### src/rtl/gpu_pkg.sv
// Shared opcode, instruction-field and dispatcher-state definitions for the
// framebuffer instruction path.
package gpu_pkg;

  localparam logic [7:0] OP_NOP        = 8'h00;
  localparam logic [7:0] OP_SET_CURSOR = 8'h01;
  localparam logic [7:0] OP_PUT_PIXEL  = 8'h02;
  localparam logic [7:0] OP_FILL       = 8'h03;
  localparam logic [7:0] OP_CLEAR      = 8'h04;

  localparam int OPC_LSB  = 0;
  localparam int ARGC_LSB = 8;
  localparam int ARGB_LSB = 16;
  localparam int ARGA_LSB = 24;

  // Field order matches the bit positions above (arg_a is the MSB byte).
  typedef struct packed {
    logic [7:0] arg_a;
    logic [7:0] arg_b;
    logic [7:0] arg_c;
    logic [7:0] opcode;
  } instr_t;

  typedef enum logic [1:0] {
    ST_IDLE,
    ST_DECODE,
    ST_WRITE,
    ST_RELEASE
  } disp_state_e;

  function automatic instr_t unpack_instr(input logic [31:0] w);
    instr_t r;
    r.opcode = w[OPC_LSB  +: 8];
    r.arg_c  = w[ARGC_LSB +: 8];
    r.arg_b  = w[ARGB_LSB +: 8];
    r.arg_a  = w[ARGA_LSB +: 8];
    return r;
  endfunction

endpackage

### src/rtl/cursor_tracker.sv
// Framebuffer cursor: x/y position plus linear address, kept in step
// incrementally so the per-pixel advance needs no multiplier.
module cursor_tracker #(
  parameter int H_RES  = 160,
  parameter int V_RES  = 120,
  parameter int ADDR_W = 15,
  parameter int X_W    = $clog2(H_RES),
  parameter int Y_W    = $clog2(V_RES)
) (
  input  logic              i_clk,
  input  logic              i_reset_n,
  input  logic              i_clear,
  input  logic              i_load,
  input  logic [X_W-1:0]    i_x,
  input  logic [Y_W-1:0]    i_y,
  input  logic              i_advance,
  output logic [ADDR_W-1:0] o_addr
);

  logic [X_W-1:0]    x_q, x_d;
  logic [Y_W-1:0]    y_q, y_d;
  logic [ADDR_W-1:0] addr_q, addr_d;
  logic [ADDR_W-1:0] load_addr;

  // Multiply only on an explicit load, never on the advance path.
  assign load_addr = ADDR_W'(i_y) * ADDR_W'(H_RES) + ADDR_W'(i_x);

  always_comb begin
    x_d    = x_q;
    y_d    = y_q;
    addr_d = addr_q;
    if (i_clear) begin
      x_d    = '0;
      y_d    = '0;
      addr_d = '0;
    end else if (i_load) begin
      x_d    = i_x;
      y_d    = i_y;
      addr_d = load_addr;
    end else if (i_advance) begin
      if (x_q == X_W'(H_RES - 1)) begin
        x_d = '0;
        if (y_q == Y_W'(V_RES - 1)) begin
          y_d    = '0;
          addr_d = '0;
        end else begin
          y_d    = y_q + 1'b1;
          addr_d = addr_q + 1'b1;
        end
      end else begin
        x_d    = x_q + 1'b1;
        addr_d = addr_q + 1'b1;
      end
    end
  end

  always_ff @(posedge i_clk or negedge i_reset_n) begin
    if (!i_reset_n) begin
      x_q    <= '0;
      y_q    <= '0;
      addr_q <= '0;
    end else begin
      x_q    <= x_d;
      y_q    <= y_d;
      addr_q <= addr_d;
    end
  end

  assign o_addr = addr_q;

endmodule

### src/rtl/instruction_dispatcher.sv
// Decodes buffered 32-bit drawing instructions and sequences framebuffer pixel
// writes. Optional DISPATCH_VBLANK_SYNC_EN gates writes on i_vblank.
module instruction_dispatcher
  import gpu_pkg::*;
#(
  parameter int H_RES  = 160,
  parameter int V_RES  = 120,
  parameter int ADDR_W = 15,
  parameter int PIX_W  = 8
) (
  input  logic              i_clk,
  input  logic              i_reset_n,
  input  logic              i_instr_ready,
  input  logic [31:0]       i_instruction,
  output logic              o_buf_release,
  output logic              o_fb_valid,
  input  logic              i_fb_ready,
`ifdef DISPATCH_VBLANK_SYNC_EN
  input  logic              i_vblank,
`endif
  output logic [ADDR_W-1:0] o_fb_addr,
  output logic [PIX_W-1:0]  o_fb_data,
  output logic              o_busy,
  output logic              o_err
);

  localparam int X_W   = $clog2(H_RES);
  localparam int Y_W   = $clog2(V_RES);
  localparam int CNT_W = (ADDR_W + 1 > 16) ? ADDR_W + 1 : 16;
  localparam logic [CNT_W-1:0] FRAME_PIX = CNT_W'(H_RES * V_RES);

  disp_state_e       state_q, state_d;
  instr_t            instr_q, instr_d;
  logic [CNT_W-1:0]  rem_q, rem_d;
  logic              skip_q, skip_d;

  logic              cur_clear, cur_load, cur_adv;
  logic              err;
  logic              wr_gate;
  logic              fire;
  logic [CNT_W-1:0]  fill_cnt;
  logic              xy_ok;

`ifdef DISPATCH_VBLANK_SYNC_EN
  assign wr_gate = i_vblank;
`else
  assign wr_gate = 1'b1;
`endif

  assign o_fb_valid = (state_q == ST_WRITE) && wr_gate;
  assign fire       = o_fb_valid && i_fb_ready;
  assign fill_cnt   = CNT_W'({instr_q.arg_b, instr_q.arg_c});
  assign xy_ok      = (int'(instr_q.arg_a) < H_RES) && (int'(instr_q.arg_b) < V_RES);

  always_comb begin
    state_d   = state_q;
    instr_d   = instr_q;
    rem_d     = rem_q;
    skip_d    = 1'b0;
    cur_clear = 1'b0;
    cur_load  = 1'b0;
    cur_adv   = 1'b0;
    err       = 1'b0;
    case (state_q)
      ST_IDLE: begin
        // Buffer ready lingers one cycle past its release; don't re-launch on it.
        if (i_instr_ready && !skip_q) begin
          instr_d = unpack_instr(i_instruction);
          state_d = ST_DECODE;
        end
      end
      ST_DECODE: begin
        state_d = ST_RELEASE;
        case (instr_q.opcode)
          OP_NOP: ;
          OP_SET_CURSOR: begin
            if (xy_ok) cur_load = 1'b1;
            else       err      = 1'b1;
          end
          OP_PUT_PIXEL: begin
            rem_d   = CNT_W'(1);
            state_d = ST_WRITE;
          end
          OP_FILL: begin
            rem_d = fill_cnt;
            if (fill_cnt != '0) state_d = ST_WRITE;
          end
          OP_CLEAR: begin
            cur_clear = 1'b1;
            rem_d     = FRAME_PIX;
            state_d   = ST_WRITE;
          end
          default: err = 1'b1;
        endcase
      end
      ST_WRITE: begin
        if (fire) begin
          cur_adv = 1'b1;
          rem_d   = rem_q - 1'b1;
          if (rem_q == CNT_W'(1)) state_d = ST_RELEASE;
        end
      end
      ST_RELEASE: begin
        skip_d  = 1'b1;
        state_d = ST_IDLE;
      end
      default: state_d = ST_IDLE;
    endcase
  end

  always_ff @(posedge i_clk or negedge i_reset_n) begin
    if (!i_reset_n) begin
      state_q <= ST_IDLE;
      instr_q <= '0;
      rem_q   <= '0;
      skip_q  <= 1'b0;
    end else begin
      state_q <= state_d;
      instr_q <= instr_d;
      rem_q   <= rem_d;
      skip_q  <= skip_d;
    end
  end

  cursor_tracker #(
    .H_RES (H_RES),
    .V_RES (V_RES),
    .ADDR_W(ADDR_W),
    .X_W   (X_W),
    .Y_W   (Y_W)
  ) u_cursor (
    .i_clk    (i_clk),
    .i_reset_n(i_reset_n),
    .i_clear  (cur_clear),
    .i_load   (cur_load),
    .i_x      (X_W'(instr_q.arg_a)),
    .i_y      (Y_W'(instr_q.arg_b)),
    .i_advance(cur_adv),
    .o_addr   (o_fb_addr)
  );

  assign o_fb_data     = instr_q.arg_a[PIX_W-1:0];
  assign o_buf_release = (state_q == ST_RELEASE);
  assign o_busy        = (state_q != ST_IDLE);
  assign o_err         = err;

endmodule

### config.mk
export PLATFORM = ihp-sg13g2
export DESIGN_NAME = instruction_dispatcher
export DESIGN_NICKNAME = d
export VERILOG_FILES = /design/src/rtl/gpu_pkg.sv /design/src/rtl/cursor_tracker.sv /design/src/rtl/instruction_dispatcher.sv
export SDC_FILE = /design/constraint.sdc
export NUM_CORES = 1
export LEC_CHECK = 0
export ABC_CLOCK_PERIOD_IN_PS = 1850
export BUFFER_PORTS_ARGS = -buffer_cell sg13g2_buf_2
export CAP_MARGIN = 10
export CORE_ASPECT_RATIO = 0.6
export CORE_UTILIZATION = 40
export DETAILED_ROUTE_END_ITERATION = 10
export PLACE_DENSITY_LB_ADDON = 0.3
export SLEW_MARGIN = 15
export SYNTH_ARGS = -nofsm -noshare
export SYNTH_HDL_FRONTEND = slang
export SYNTH_SLANG_ARGS = --single-unit
### constraint.sdc
create_clock -name i_clk -period 1.85 [get_ports i_clk]
set_input_delay 0.185 -clock i_clk [delete_from_list [all_inputs] [get_ports i_clk]]
set_output_delay 0.185 -clock i_clk [all_outputs]
set_load 0.02 [all_outputs]
### ihp-sg13g2_excerpts/config.mk
# Excerpt of ihp-sg13g2/config.mk
# A value set with ?= is a default, which the design's own settings replace.
export DONT_USE_CELLS += \
sg13g2_lgcp_1 \
sg13g2_sighold \
sg13g2_slgcp_1 \
sg13g2_dfrbp_2
export CORE_MARGIN ?= 17.5
export PLACE_DENSITY ?= 0.65
export MIN_ROUTING_LAYER    ?= Metal2
export MAX_ROUTING_LAYER    ?= Metal5
### ihp-sg13g2_excerpts/tech.lef
# Excerpt of ihp-sg13g2/lef/sg13g2_tech.lef
LAYER Metal1
  TYPE ROUTING ;
  DIRECTION HORIZONTAL ;
  PITCH 0.42 ;
  WIDTH 0.16 ;
END Metal1
LAYER Metal2
  TYPE ROUTING ;
  DIRECTION VERTICAL ;
  PITCH 0.48 ;
  WIDTH 0.20 ;
END Metal2
LAYER Metal3
  TYPE ROUTING ;
  DIRECTION HORIZONTAL ;
  PITCH 0.42 ;
  WIDTH 0.20 ;
END Metal3
LAYER Metal4
  TYPE ROUTING ;
  DIRECTION VERTICAL ;
  PITCH 0.48 ;
  WIDTH 0.20 ;
END Metal4
LAYER Metal5
  TYPE ROUTING ;
  DIRECTION HORIZONTAL ;
  PITCH 0.42 ;
  WIDTH 0.20 ;
END Metal5
# Excerpt of ihp-sg13g2/lef/sg13g2_stdcell.lef
SITE CoreSite
  CLASS CORE ;
  SIZE 0.48 BY 3.78 ;
END CoreSite
### ihp-sg13g2_excerpts/setRC.tcl
# Excerpt of ihp-sg13g2/setRC.tcl
# Resistance in kohm and capacitance in pF, per um of wire. Final timing uses extracted values instead.
set_layer_rc -layer Metal2 -resistance 2.53519E-03 -capacitance 1.69121E-04
set_layer_rc -layer Metal3 -resistance 1.54329E-03 -capacitance 1.82832E-04
set_layer_rc -layer Metal4 -resistance 6.31424E-04 -capacitance 1.66454E-04
set_layer_rc -layer Metal5 -resistance 6.84051E-04 -capacitance 8.57431E-05
set_wire_rc -signal -resistance 2.07259E-03 -capacitance 1.73072E-04
set_wire_rc -clock -resistance 2.48603E-03 -capacitance 1.44812E-04
### ihp-sg13g2_excerpts/cells.lib
/* An excerpt, not the whole library; the values are those that the flow read. It holds, for a
   selection of cell families, the type with the most instances after synthesis of run 1. Some cells
   of the worst setup path after layout of run 1 are included. Some of that path's arcs have their
   delay table, with only the index points near the path's slews and loads. Further tables are
   examples, with their first few index points only. Everything else is left out. */
/* ihp-sg13g2/lib/sg13g2_stdcell_typ_1p20V_25C.lib */
library (sg13g2_stdcell_typ_1p20V_25C) {
  delay_model : table_lookup;
  capacitive_load_unit (1,pf);
  leakage_power_unit : "1pW";
  time_unit : "1ns";
  voltage_unit : "1V";
  input_threshold_pct_fall : 50;
  input_threshold_pct_rise : 50;
  nom_temperature : 25;
  nom_voltage : 1.2;
  output_threshold_pct_fall : 50;
  output_threshold_pct_rise : 50;
  slew_lower_threshold_pct_fall : 20;
  slew_lower_threshold_pct_rise : 20;
  slew_upper_threshold_pct_fall : 80;
  slew_upper_threshold_pct_rise : 80;
  operating_conditions (sg13g2_stdcell_typ_1p20V_25C) {
    process : 1;
    temperature : 25;
    voltage : 1.2;
  }
  lu_table_template (TIMING_DELAY_7x7ds1) {
    variable_1 : input_net_transition;
    variable_2 : total_output_net_capacitance;
  }
  power_lut_template (passive_POWER_7x1ds1) {
    variable_1 : input_transition_time;
  }
  cell (sg13g2_and3_1) {
    area : 12.7008;
    pin (X) {
      direction : "output";
      function : "(A*B*C)";
      max_capacitance : 0.3;
      timing () {
        related_pin : "B";
        timing_sense : positive_unate;
        timing_type : combinational;
        cell_rise (TIMING_DELAY_7x7ds1) {
          index_1 ("0.0966, 0.174");
          index_2 ("0.0234, 0.039, 0.0648");
          values ( \
            "0.205969, 0.250111, 0.321909", \
            "0.230409, 0.27465, 0.346648" \
          );
        }
      }
    }
    pin (A) {
      direction : "input";
      capacitance : 0.00253572;
    }
    pin (B) {
      direction : "input";
      capacitance : 0.00251441;
    }
    pin (C) {
      direction : "input";
      capacitance : 0.00252248;
    }
  }
  cell (sg13g2_buf_1) {
    area : 7.2576;
    pin (X) {
      direction : "output";
      function : "A";
      max_capacitance : 0.3;
      timing () {
        related_pin : "A";
        timing_sense : positive_unate;
        timing_type : combinational;
        cell_rise (TIMING_DELAY_7x7ds1) {
          index_1 ("0.0186, 0.0966, 0.174");
          index_2 ("0.0234, 0.039, 0.0648");
          values ( \
            "0.115315, 0.158891, 0.230819", \
            "0.149228, 0.192875, 0.26469", \
            "0.170779, 0.214343, 0.286279" \
          );
        }
      }
    }
    pin (A) {
      direction : "input";
      capacitance : 0.00226339;
    }
  }
  cell (sg13g2_dfrbpq_1) {
    area : 48.9888;
    cell_leakage_power : 510.516;
    pin (Q) {
      direction : "output";
      function : "IQ";
      max_capacitance : 0.3;
      timing () {
        related_pin : "CLK";
        timing_sense : non_unate;
        timing_type : rising_edge;
        cell_fall (TIMING_DELAY_7x7ds1) {
          index_1 ("0.0186, 0.0966, 0.174");
          index_2 ("0.001, 0.0234");
          values ( \
            "0.154285, 0.209118", \
            "0.191894, 0.246853", \
            "0.217177, 0.272107" \
          );
        }
      }
    }
    pin (CLK) {
      direction : "input";
      capacitance : 0.00276968;
      internal_power () {
        rise_power (passive_POWER_7x1ds1) {
          index_1 ("0.0186, 0.0966");
          values ( \
            "0.0110468, 0.0106605" \
          );
        }
      }
    }
    pin (D) {
      direction : "input";
      capacitance : 0.00141962;
    }
    pin (RESET_B) {
      direction : "input";
      capacitance : 0.00508666;
    }
    ff (IQ,IQN) {
      clear : "RESET_B'";
      clocked_on : "CLK";
      next_state : "D";
    }
  }
  cell (sg13g2_nand2_1) {
    area : 7.2576;
    cell_leakage_power : 81.2456;
    pin (Y) {
      direction : "output";
      function : "!(A*B)";
      max_capacitance : 0.3;
    }
    pin (A) {
      direction : "input";
      capacitance : 0.00288593;
    }
    pin (B) {
      direction : "input";
      capacitance : 0.00297812;
    }
  }
  cell (sg13g2_o21ai_1) {
    area : 9.072;
    cell_leakage_power : 126.64;
    pin (Y) {
      direction : "output";
      function : "!((A1+A2)*B1)";
      max_capacitance : 0.3;
      timing () {
        related_pin : "A2";
        timing_sense : negative_unate;
        timing_type : combinational;
        cell_rise (TIMING_DELAY_7x7ds1) {
          index_1 ("0.0186, 0.0966");
          index_2 ("0.001, 0.0234, 0.039");
          values ( \
            "0.0584838, 0.216364, 0.323736", \
            "0.0878974, 0.251992, 0.359716" \
          );
        }
      }
    }
    pin (A1) {
      direction : "input";
      capacitance : 0.00337155;
    }
    pin (A2) {
      direction : "input";
      capacitance : 0.0033406;
    }
    pin (B1) {
      direction : "input";
      capacitance : 0.00320963;
    }
  }
}
Use of the excerpt's cells after synthesis of run 1
cells by type
  cell                           count  area (sq um)
  dfrbpq_1                       81     3968.1
  o21ai_1                        60     544.3
  nand2_1                        40     290.3
  buf_1                          30     217.7
  and3_1                         3      38.1
  types not in the excerpt (31)  339    3749.4
  all cells                      553    8808.0

Cell delays on the worst setup path of the routed design of run 1
Extracted parasitics: loads include the wires, and delays are computed at the effective capacitance, not at the whole load.

launch
  path type = register to register
  launch clock arrival = 0.2960 ns

arc by arc
  cell      timing arc  edges         input wire delay (ns)  input slew (ns)  fanout  load (pF)  cell delay (ns)
  dfrbpq_1  CLK to Q    rise to fall  0.0000                 0.0278           2       0.0082     0.1763
  nor4_1    A to Y      fall to rise  0.0000                 0.0341           2       0.0114     0.2441
  nor2b_2   B_N to Y    rise to rise  0.0002                 0.2403           7       0.0264     0.2335
  and3_1    B to X      rise to rise  0.0002                 0.1272           7       0.0365     0.2522
  and2_1    B to X      rise to rise  0.0008                 0.1582           3       0.0129     0.1560
  buf_1     A to X      rise to rise  0.0001                 0.0661           8       0.0420     0.1873
  a22oi_1   A2 to Y     rise to fall  0.0010                 0.1760           1       0.0049     0.1193
  o21ai_1   A2 to Y     fall to rise  0.0000                 0.0710           1       0.0058     0.1130

at the end point
  arrival time = 1.7804 ns
  required time = 2.0058 ns
  setup slack = 0.2254 ns

==> run metrics, run 1 <==
status=finished with violations; failing checks=max-fanout violations; final hold vios=0; Nets=just under 700; crit-path cells=nor4_1 > nor2b_2 > and3_1 > and2_1 > buf_1 > a22oi_1 > o21ai_1; CORE AREA=~0.022 sq mm; setup violators final=0; IO Count=63; Seq/Total Area, Yosys=0.4505; Max Slew Vio Count=0; WL Metal3=10170 um; vias in the first global route=4532; RSZ-0062 raised after global routing=no; CP Data Required Time=2010 ps; Tapcells=0; critical path's top delay family=simple AND/OR/NAND/NOR gates; Clock Latency Late Sink=around 300 ps; Worst-Margin Slew=321.5 ps; Power per Cell Area=around 830 mW/mm^2; Area growth, synth to finish=15.94%; static leakage=slightly below 800 nW; post_cts resized=0; initial antenna violation count=0; WL Metal2=8472 um; synthesized instance count=553; First-pass DRT Iterations=6; CP max stage delay=250 ps; number of buffers and inverters on the critical path=1; CTS root buffer=buf_8; largest net degree at the start of global routing=17; Sink Count=81; area of the multi-input gates=0.004269 sq mm; max cap viols=0; Post-Route WL=between 15000 and 20000 um; Fmax=between 600 and 700 MHz; grt total ovfl=0; Placed Cells=624; Die Wd=226.6 um; Fin Hold WS=78.96 ps; Placement Rows=30; FILL cells=between 1000 and 1500; critical path's slowest cell=and3_1; Worst Setup Path Type=flip-flop to flip-flop; register area=0.003968 sq mm; global-route usage over all layers=0.07743; Finished Layout Cells=656; CTS clk-pin slew, worst paths=30 ps; first-pass GRT wire length=approximately 30000 um; # diodes=0; syn avg cell area=15.93 sq um; initial drt markers=186; Avg Vias per Cell=6.619; DRC viols=0; die area=0.03398 sq mm; per-cell routed wire length=29.16 um; Peak VDD IR=10.01 mV; Final min period=1625 ps; Metal4 wire len=492 um; overall power=8.485 mW; CP Max Fanout=8; Primary FF master, synth=dfrbpq_1; cts hold-fix bufs=0; RD Place Congestion=0.4998; CTS tree=done; pins over their fanout limit=1; # Post-CTS Setup Buffers=0; H-tree Lvls=4; via count=between 4000 and 5000; I/O Buffers=62; setup TNS=0 ps; Worst Setup End Kind=flip-flop; Min-Delay Path Class=input pin to flip-flop; Worst EP arrival=1780 ps; synthesized net count=~590; Util after Layout=0.4714; share of cells above drive strength 1=0.1448; synth warn=1; cts bufs inserted=17; ANT nets after route=0; detailed placement HPWL=about 15000 um; Yosys cell types=36; maximum clock path buffer count=2; CP Launch Type=flip-flop; Final Cycle Share=0.8782; Max-slew headroom=0.8718; post-synthesis cell area=0.008809 sq mm; register bit total from synthesis=81; Clock Skews=8.989 ps; Die Y=150.0 um; starting density of the core=0.4066
-- sequential cells by signal (all words and copies together), names as in the netlist --
register         flops
instr_q              8
u_cursor.x_q         8
o_fb_data            8
state_q              2
skip_q               1
u_cursor.o_addr     15
fill_cnt            16
rem_q               16
u_cursor.y_q         7
-- report_power, final --
group	switching (mW)	internal, mW
Clock	0.600	1.32
Combinational	1.54	1.18
Sequential	0.497	3.34
-- logic make-up (layout without fill, tap and decap cells) --
kind of cell | after synthesis | in the layout | synth area share
compound gates | 138 | 138 | 0.1626
xor+xnor | 26 | 26 | 0.04285
mux | 38 | 38 | 0.07828
simple gates | 197 | 197 | 0.2008
flops | 81 | 81 | 0.4505
buf+inv | 73 | 176 | 0.06489
-- metal layers --
metal / track usage / share of wire / up-vias
Metal5: 0 / 0.000052 / -
Metal4: 0 / 0.026 / 2
Metal3: 0.1478 / 0.53 / 90
Metal2: 0.1626 / 0.44 / 2046
Metal1: - / - / 2204
-- cell usage after synthesis (5+ instances only) --
cell type	count	area, sq um
nand4_1	10	108.9
nor3_1	26	235.9
o21ai_1	60	544.3
buf_1	30	217.7
nor2b_1	11	99.79
nand2b_1	11	99.79
nand3_1	19	172.4
a21oi_1	24	217.7
xor2_1	8	116.1
a21o_1	12	152.4
and2_1	10	90.72
nor2_1	39	283.0
buf_2	15	136.1
nor4_1	6	65.32
or3_1	5	63.50
inv_1	22	119.8
or2_1	5	45.36
dfrbpq_1	81	3968
a221oi_1	16	232.2
nand2_1	40	290.3
mux2_1	38	689.5
a22oi_1	25	271.2
xnor2_1	18	261.3
-- cells in the final DEF, fill, tap and decap left out, types with 18 or more instances in the layout --
master and count:
a22oi_1 25, xnor2_1 18, buf_2 68, o21ai_1 60, a21oi_1 24, inv_1 37, nand2_1 40, nor2_1 39
dfrbpq_1 81, nand3_1 19, nor3_1 26, buf_1 52, mux2_1 38
-- final timing paths --
kind / startpoint / to / slack, ps / cells past startpoint
min in group asynchronous: i_reset_n / rem_q[8]$_DFFE_PN0P_ / 120 / 1
min: i_instruction[8] / fill_cnt[0]$_DFFE_PN0P_ / 80 / 2
max: instr_q[6]$_DFFE_PN0P_ / rem_q[15]$_DFFE_PN0P_ / 230 / 7
max in group asynchronous: i_reset_n / o_fb_data[5]$_DFFE_PN0P_ / 1200 / 3
max reg2reg: instr_q[6]$_DFFE_PN0P_ / rem_q[15]$_DFFE_PN0P_ / 230 / 7
min reg2reg: rem_q[9]$_DFFE_PN0P_ / rem_q[9]$_DFFE_PN0P_ / 300 / 2
-- layout make-up --
class                   instances  share of cell area
multi-input cells             399              0.4180
clock inverters                15            0.007994
inverters                      23             0.01244
repair buffers                121             0.09966
flip-flops and latches         81              0.3885
clock buffers                  17             0.07337
-- stage by stage --
| stage | instance area, sq um | worst slack (ps) |
|---|---|---|
| after floorplan | 8809 | 497.7 |
| after global placement | 9382 | 200.2 |
| after detailed placement | 9382 | 239.7 |
| after CTS | 10210 | 208.4 |
| after global routing | 10210 | 34.49 |
| final | 10210 | 225.4 |
(Power assumes the default switching activity.)
==> run 2, diff against run 1 <==
--- a/config.mk
+++ b/config.mk
@@ -9,7 +9,7 @@
 export BUFFER_PORTS_ARGS = -buffer_cell sg13g2_buf_2
 export CAP_MARGIN = 10
 export CORE_ASPECT_RATIO = 0.6
-export CORE_UTILIZATION = 40
+export CORE_UTILIZATION = 55
 export DETAILED_ROUTE_END_ITERATION = 10
 export PLACE_DENSITY_LB_ADDON = 0.3
 export SLEW_MARGIN = 15
==> run metrics, run 2 (synthesis gave the netlist of run 1 again) <==
Max Slew Vio Count=0; vias in the first global route=4569; initial antenna violation count=0; H-tree Lvls=4; Sink Count=81; Tapcells=0; CTS root buffer=buf_8; Clock Latency Late Sink=300 ps; Area growth, synth to finish=15.45%; cts hold-fix bufs=0; Avg Vias per Cell=6.806; DRC viols=0; post-route cell area=0.01017 sq mm; CP Data Required Time=2020 ps; critical path's slowest cell=dfrbpq_1; Die Y=between 100 and 150 um; maximum clock path buffer count=2; Min-Delay Path Class=input pin to flip-flop; CP max stage delay=260 ps; WL Metal3=10410 um; Peak VDD IR=~9.0 mV; status=finished with violations; global-route usage over all layers=0.1026; setup TNS=0 ps; crit-path cells=buf_1 > inv_1 > nand4_1 > nand3_1 > xnor2_1 > nand4_1 > xor2_1 > o21ai_1; initial drt markers=420; Worst EP arrival=1800 ps; Clock Skews=a little over 6 ps; CP Max Fanout=8; Final Cycle Share=0.8808; Worst-Margin Slew=between 300 and 400 ps; Final min period=1630 ps; IO Count=63; grt total ovfl=0; final hold vios=0; CTS tree=done; largest net degree at the start of global routing=17; post_cts resized=0; Post-Route WL=19660 um; Die Wd=approximately 200 um; cts bufs inserted=17; setup violators final=0; first-pass GRT wire length=about 31000 um; Metal4 wire len=662 um; pins over their fanout limit=1; max cap viols=0; RSZ-0062 raised after global routing=no; WL Metal2=8564 um; I/O Buffers=62; commonest non-fill, non-tap cells in the layout=81 x dfrbpq_1, 64 x buf_2, 60 x o21ai_1, 49 x buf_1, 40 x nand2_1; pre-CTS WS=246.4 ps; placed inst area=0.009339 sq mm; # diodes=0; static leakage=392.2 nW; Worst Setup End Kind=flip-flop; Placement Rows=25; via count=4424; First-pass DRT Iterations=5; cell mode on critical path=nand4_1; RD Place Congestion=0.5306; failing checks=max-fanout violations; Power per Cell Area=842.3 mW/mm^2; starting density of the core=0.5729; CP Launch Type=flip-flop; # Post-CTS Setup Buffers=0; per-cell routed wire length=roughly 30 um; detailed placement HPWL=15360 um; Nets=673; share of cells above drive strength 1=0.1415; Fmax=between 600 and 700 MHz; CORE AREA=0.01538 sq mm; ANT nets after route=0; setup slack after layout=220.5 ps; CTS clk-pin slew, worst paths=30 ps; most common cell after layout, fill and taps aside=dfrbpq_1; Max-slew headroom=0.8669; overall power=8.566 mW; die area=0.02639 sq mm; Worst Setup Path Type=flip-flop to flip-flop
[run 2: final cells by class]
class | instances | area (sq um)
clock buffer | 17 | 749.3
inverter | 23 | 127.0
multi-input combinational | 399 | 4269
fill | 757 | 5207
sequential | 81 | 3968
timing repair buffer | 115 | 974.3
clock inverter | 15 | 81.65
[run 2: report_power, final]
part,internal [mW],switching [mW]
sequential,3.34,0.529
combinational,1.18,1.60
clock,1.32,0.602
total,5.83,2.73
[run 2: layer usage]
layer   global-route usage  part of all wire  vias up
Metal4            0.001193             0.034        4
Metal5                   0            0.0012        -
Metal2              0.2194              0.44     2062
Metal1                   -                 -     2198
Metal3              0.1918              0.53      160
[run 2: worst max-delay path: cells and delay by family (launching register included)]
kind / cells / cell delay, ps
AND/OR/NAND/NOR: 3 / 400
XOR/XNOR: 2 / 380
buffers and inverters: 2 / 350
flip-flops: 1 / 260
AO/OA/AOI/OAI: 1 / 100
[run 2: through the flow]
| step | hold WS (ps) | instances | util |
|---|---|---|---|
| global placement | 284.2 | 618 | 0.6073 |
| CTS | 56.39 | 650 | 0.6614 |
| detailed placement | 286.4 | 618 | 0.6073 |
| finish | 75.05 | 650 | 0.6614 |
| floorplan | 268.7 | 553 | - |
| global route | 47.79 | 650 | 0.6614 |
[run 2: worst paths after layout]
check / from / endpoint / slack [ps] / depth (start not counted)
max: fill_cnt[11]$_DFFE_PN0P_ / u_cursor.o_addr[12]$_DFFE_PN0P_ / 220 / 8
max reg2reg: fill_cnt[11]$_DFFE_PN0P_ / u_cursor.o_addr[12]$_DFFE_PN0P_ / 220 / 8
min in group asynchronous: i_reset_n / fill_cnt[15]$_DFFE_PN0P_ / 110 / 1
min: i_instruction[23] / fill_cnt[15]$_DFFE_PN0P_ / 80 / 2
max in group asynchronous: i_reset_n / u_cursor.o_addr[5]$_DFFE_PN0P_ / 1190 / 3
min reg2reg: rem_q[13]$_DFFE_PN0P_ / rem_q[13]$_DFFE_PN0P_ / 310 / 2
==> run 3, diff against run 2 <==
--- a/config.mk
+++ b/config.mk
@@ -6,12 +6,13 @@
 export NUM_CORES = 1
 export LEC_CHECK = 0
 export ABC_CLOCK_PERIOD_IN_PS = 1850
-export BUFFER_PORTS_ARGS = -buffer_cell sg13g2_buf_2
 export CAP_MARGIN = 10
 export CORE_ASPECT_RATIO = 0.6
 export CORE_UTILIZATION = 55
 export DETAILED_ROUTE_END_ITERATION = 10
+export DONT_BUFFER_PORTS = 1
 export PLACE_DENSITY_LB_ADDON = 0.3
+export RECOVER_POWER = 50
 export SLEW_MARGIN = 15
 export SYNTH_ARGS = -nofsm -noshare
 export SYNTH_HDL_FRONTEND = slang
==> run metrics, run 3 (synthesis gave the netlist of run 1 again) <==
DRC viols=0; static leakage=414.3 nW; Final min period=1628 ps; setup violators final=0; ANT nets after route=0; Metal4 wire len=between 600 and 700 um; largest net degree at the start of global routing=between 80 and 90; Die Y=between 100 and 150 um; per-cell routed wire length=30.74 um; Nets=618; detailed placement HPWL=13900 um; CP max stage delay=250 ps; global-route usage over all layers=0.09367; I/O Buffers=0; CTS clk-pin slew, worst paths=30 ps; setup TNS=0 ps; Power per Cell Area=854.4 mW/mm^2; CP Launch Type=flip-flop; Die Wd=198.4 um; starting density of the core=0.5729; grt total ovfl=0; CORE AREA=approximately 0.015 sq mm; Fin Hold WS=-3.793 ps; Avg Vias per Cell=7.092; crit-path cells=nor4_1 > nor2b_2 > and3_1 > and2_1 > buf_1 > a22oi_1 > o21ai_1; Clock Latency Late Sink=300 ps; Fmax=about 600 MHz; RSZ-0062 raised after global routing=no; sequential power share=0.476; RD Place Congestion=0.5299; First-pass DRT Iterations=4; most common cell after layout, fill and taps aside=dfrbpq_1; WL Metal2=7579 um; WL Metal3=10050 um; status=finished with violations; commonest non-fill, non-tap cells in the layout=81 x dfrbpq_1, 60 x o21ai_1, 41 x buf_1, 40 x nand2_1, 39 x nor2_1; max cap viols=0; FILL cells=768; Worst-Margin Slew=between 300 and 400 ps; sw frac=0.3139; clock network fraction of total power=0.230; initial drt markers=just over 300; Placement Rows=25; pins over their fanout limit=1; switching power=2.624 mW; CP Max Fanout=7; failing checks=negative hold slack, max-fanout violations; overall power=8.358 mW; Worst EP arrival=1800 ps; final hold vios=3; # diodes=0; Post-Route WL=between 15000 and 20000 um; Worst Setup Path Type=flip-flop to flip-flop; Finished Layout Cells=595; H-tree Lvls=4; CTS root buffer=buf_8; CTS tree=done; share of cells above drive strength 1=0.04874; via count=4220; CP Data Required Time=2020 ps; Sink Count=81; Internal=5.733 mW; critical path's slowest cell=nor2b_2; Tapcells=0; vias in the first global route=4311; initial antenna violation count=0; Max Slew Vio Count=0; Clock Skews=5.621 ps; Max-slew headroom=0.8428; Worst Setup End Kind=flip-flop; IO Count=63; maximum clock path buffer count=2; Min-Delay Path Class=input pin to async pin; combinational share of power=0.295; first-pass GRT wire length=28170 um; die area=0.02639 sq mm; Placed Cells=around 550; Final Cycle Share=0.8801; cts bufs inserted=17; Area growth, synth to finish=11.04%; Peak VDD IR=9.931 mV
-- run 3: cell types whose count changed in the layout (fill, tap and decap cells not counted) --
cell,before,now
buf_4,1,0
dlygate4sd3_1,0,16
buf_2,64,3
buf_8,2,1
buf_1,49,41
-- run 3: path summary, 6_finish.rpt --
kind / from / endpoint / slack [ps] / cells after the start
max in group asynchronous: i_reset_n / instr_q[5]$_DFFE_PN0P_ / 1280 / 1
setup / recovery: instr_q[6]$_DFFE_PN0P_ / rem_q[2]$_DFFE_PN0P_ / 220 / 7
hold / removal: i_reset_n / rem_q[6]$_DFFE_PN0P_ / -4 / 0
hold reg to reg: rem_q[13]$_DFFE_PN0P_ / rem_q[13]$_DFFE_PN0P_ / 300 / 2
setup reg to reg: instr_q[6]$_DFFE_PN0P_ / rem_q[2]$_DFFE_PN0P_ / 220 / 7
min in group i_clk: i_instruction[29] / o_fb_data[5]$_DFFE_PN0P_ / 20 / 1
-- run 3: final cells by class --
cell class	count	area (sq um)	share of cell area
Multi-Input combinational cell	399	4269	0.4365
Sequential cell	81	3968	0.4057
Clock buffer	17	749.3	0.07661
Timing Repair Buffer	60	586.1	0.05991
Inverter	23	127.0	0.01298
Clock inverter	15	81.65	0.008347
-- run 3: critical path: cells and delay by family, from the launching register on --
kind	cells	cell delay (ps)
compound gates	2	230
flops	1	180
buf+inv	1	180
simple gates	4	910
-- run 3: per-layer routing --
| metal | track usage | vias up | share of wire |
|---|---|---|---|
| Metal5 | 0 | - | 0.0023 |
| Metal3 | 0.1863 | 148 | 0.55 |
| Metal4 | 0.001022 | 5 | 0.034 |
| Metal1 | - | 2088 | - |
| Metal2 | 0.1857 | 1979 | 0.41 |
-- run 3: power by group through the flow --
| stage | registers, mW | clock network [mW] | logic, mW |
|---|---|---|---|
| 2_1_floorplan | 3.68 | 0 | 2.10 |
| 3_3_place_gp | 3.96 | 0 | 2.34 |
| 3_5_place_dp | 3.98 | 0 | 2.40 |
| 4_1_cts | 3.97 | 1.94 | 2.41 |
| 5_1_grt | 4.06 | 2.01 | 2.72 |
| 6_report | 3.98 | 1.92 | 2.46 |
-- run 3: metrics by stage --
| stage | area (sq um) | util | hold slack [ps] | setup slack, ps |
|---|---|---|---|---|
| 6_report | 9781 | 0.6361 | -3.793 | 221.8 |
| 5_1_grt | 9781 | 0.6361 | 0.6037 | 91.18 |
| 4_1_cts | 9536 | 0.6202 | 1.101 | 269.4 |
| 3_5_place_dp | 8689 | 0.5651 | 283.8 | 264.0 |
| 3_3_place_gp | 8689 | 0.5651 | 283.5 | 339.2 |
| 2_1_floorplan | 8809 | - | 268.7 | 497.7 |
-- run 3: timing repair --
item	CTS	global route
setup buffers	0	0
hold buffers	1	15
endpoints found under the hold margin	1	22
resized for setup	0	0
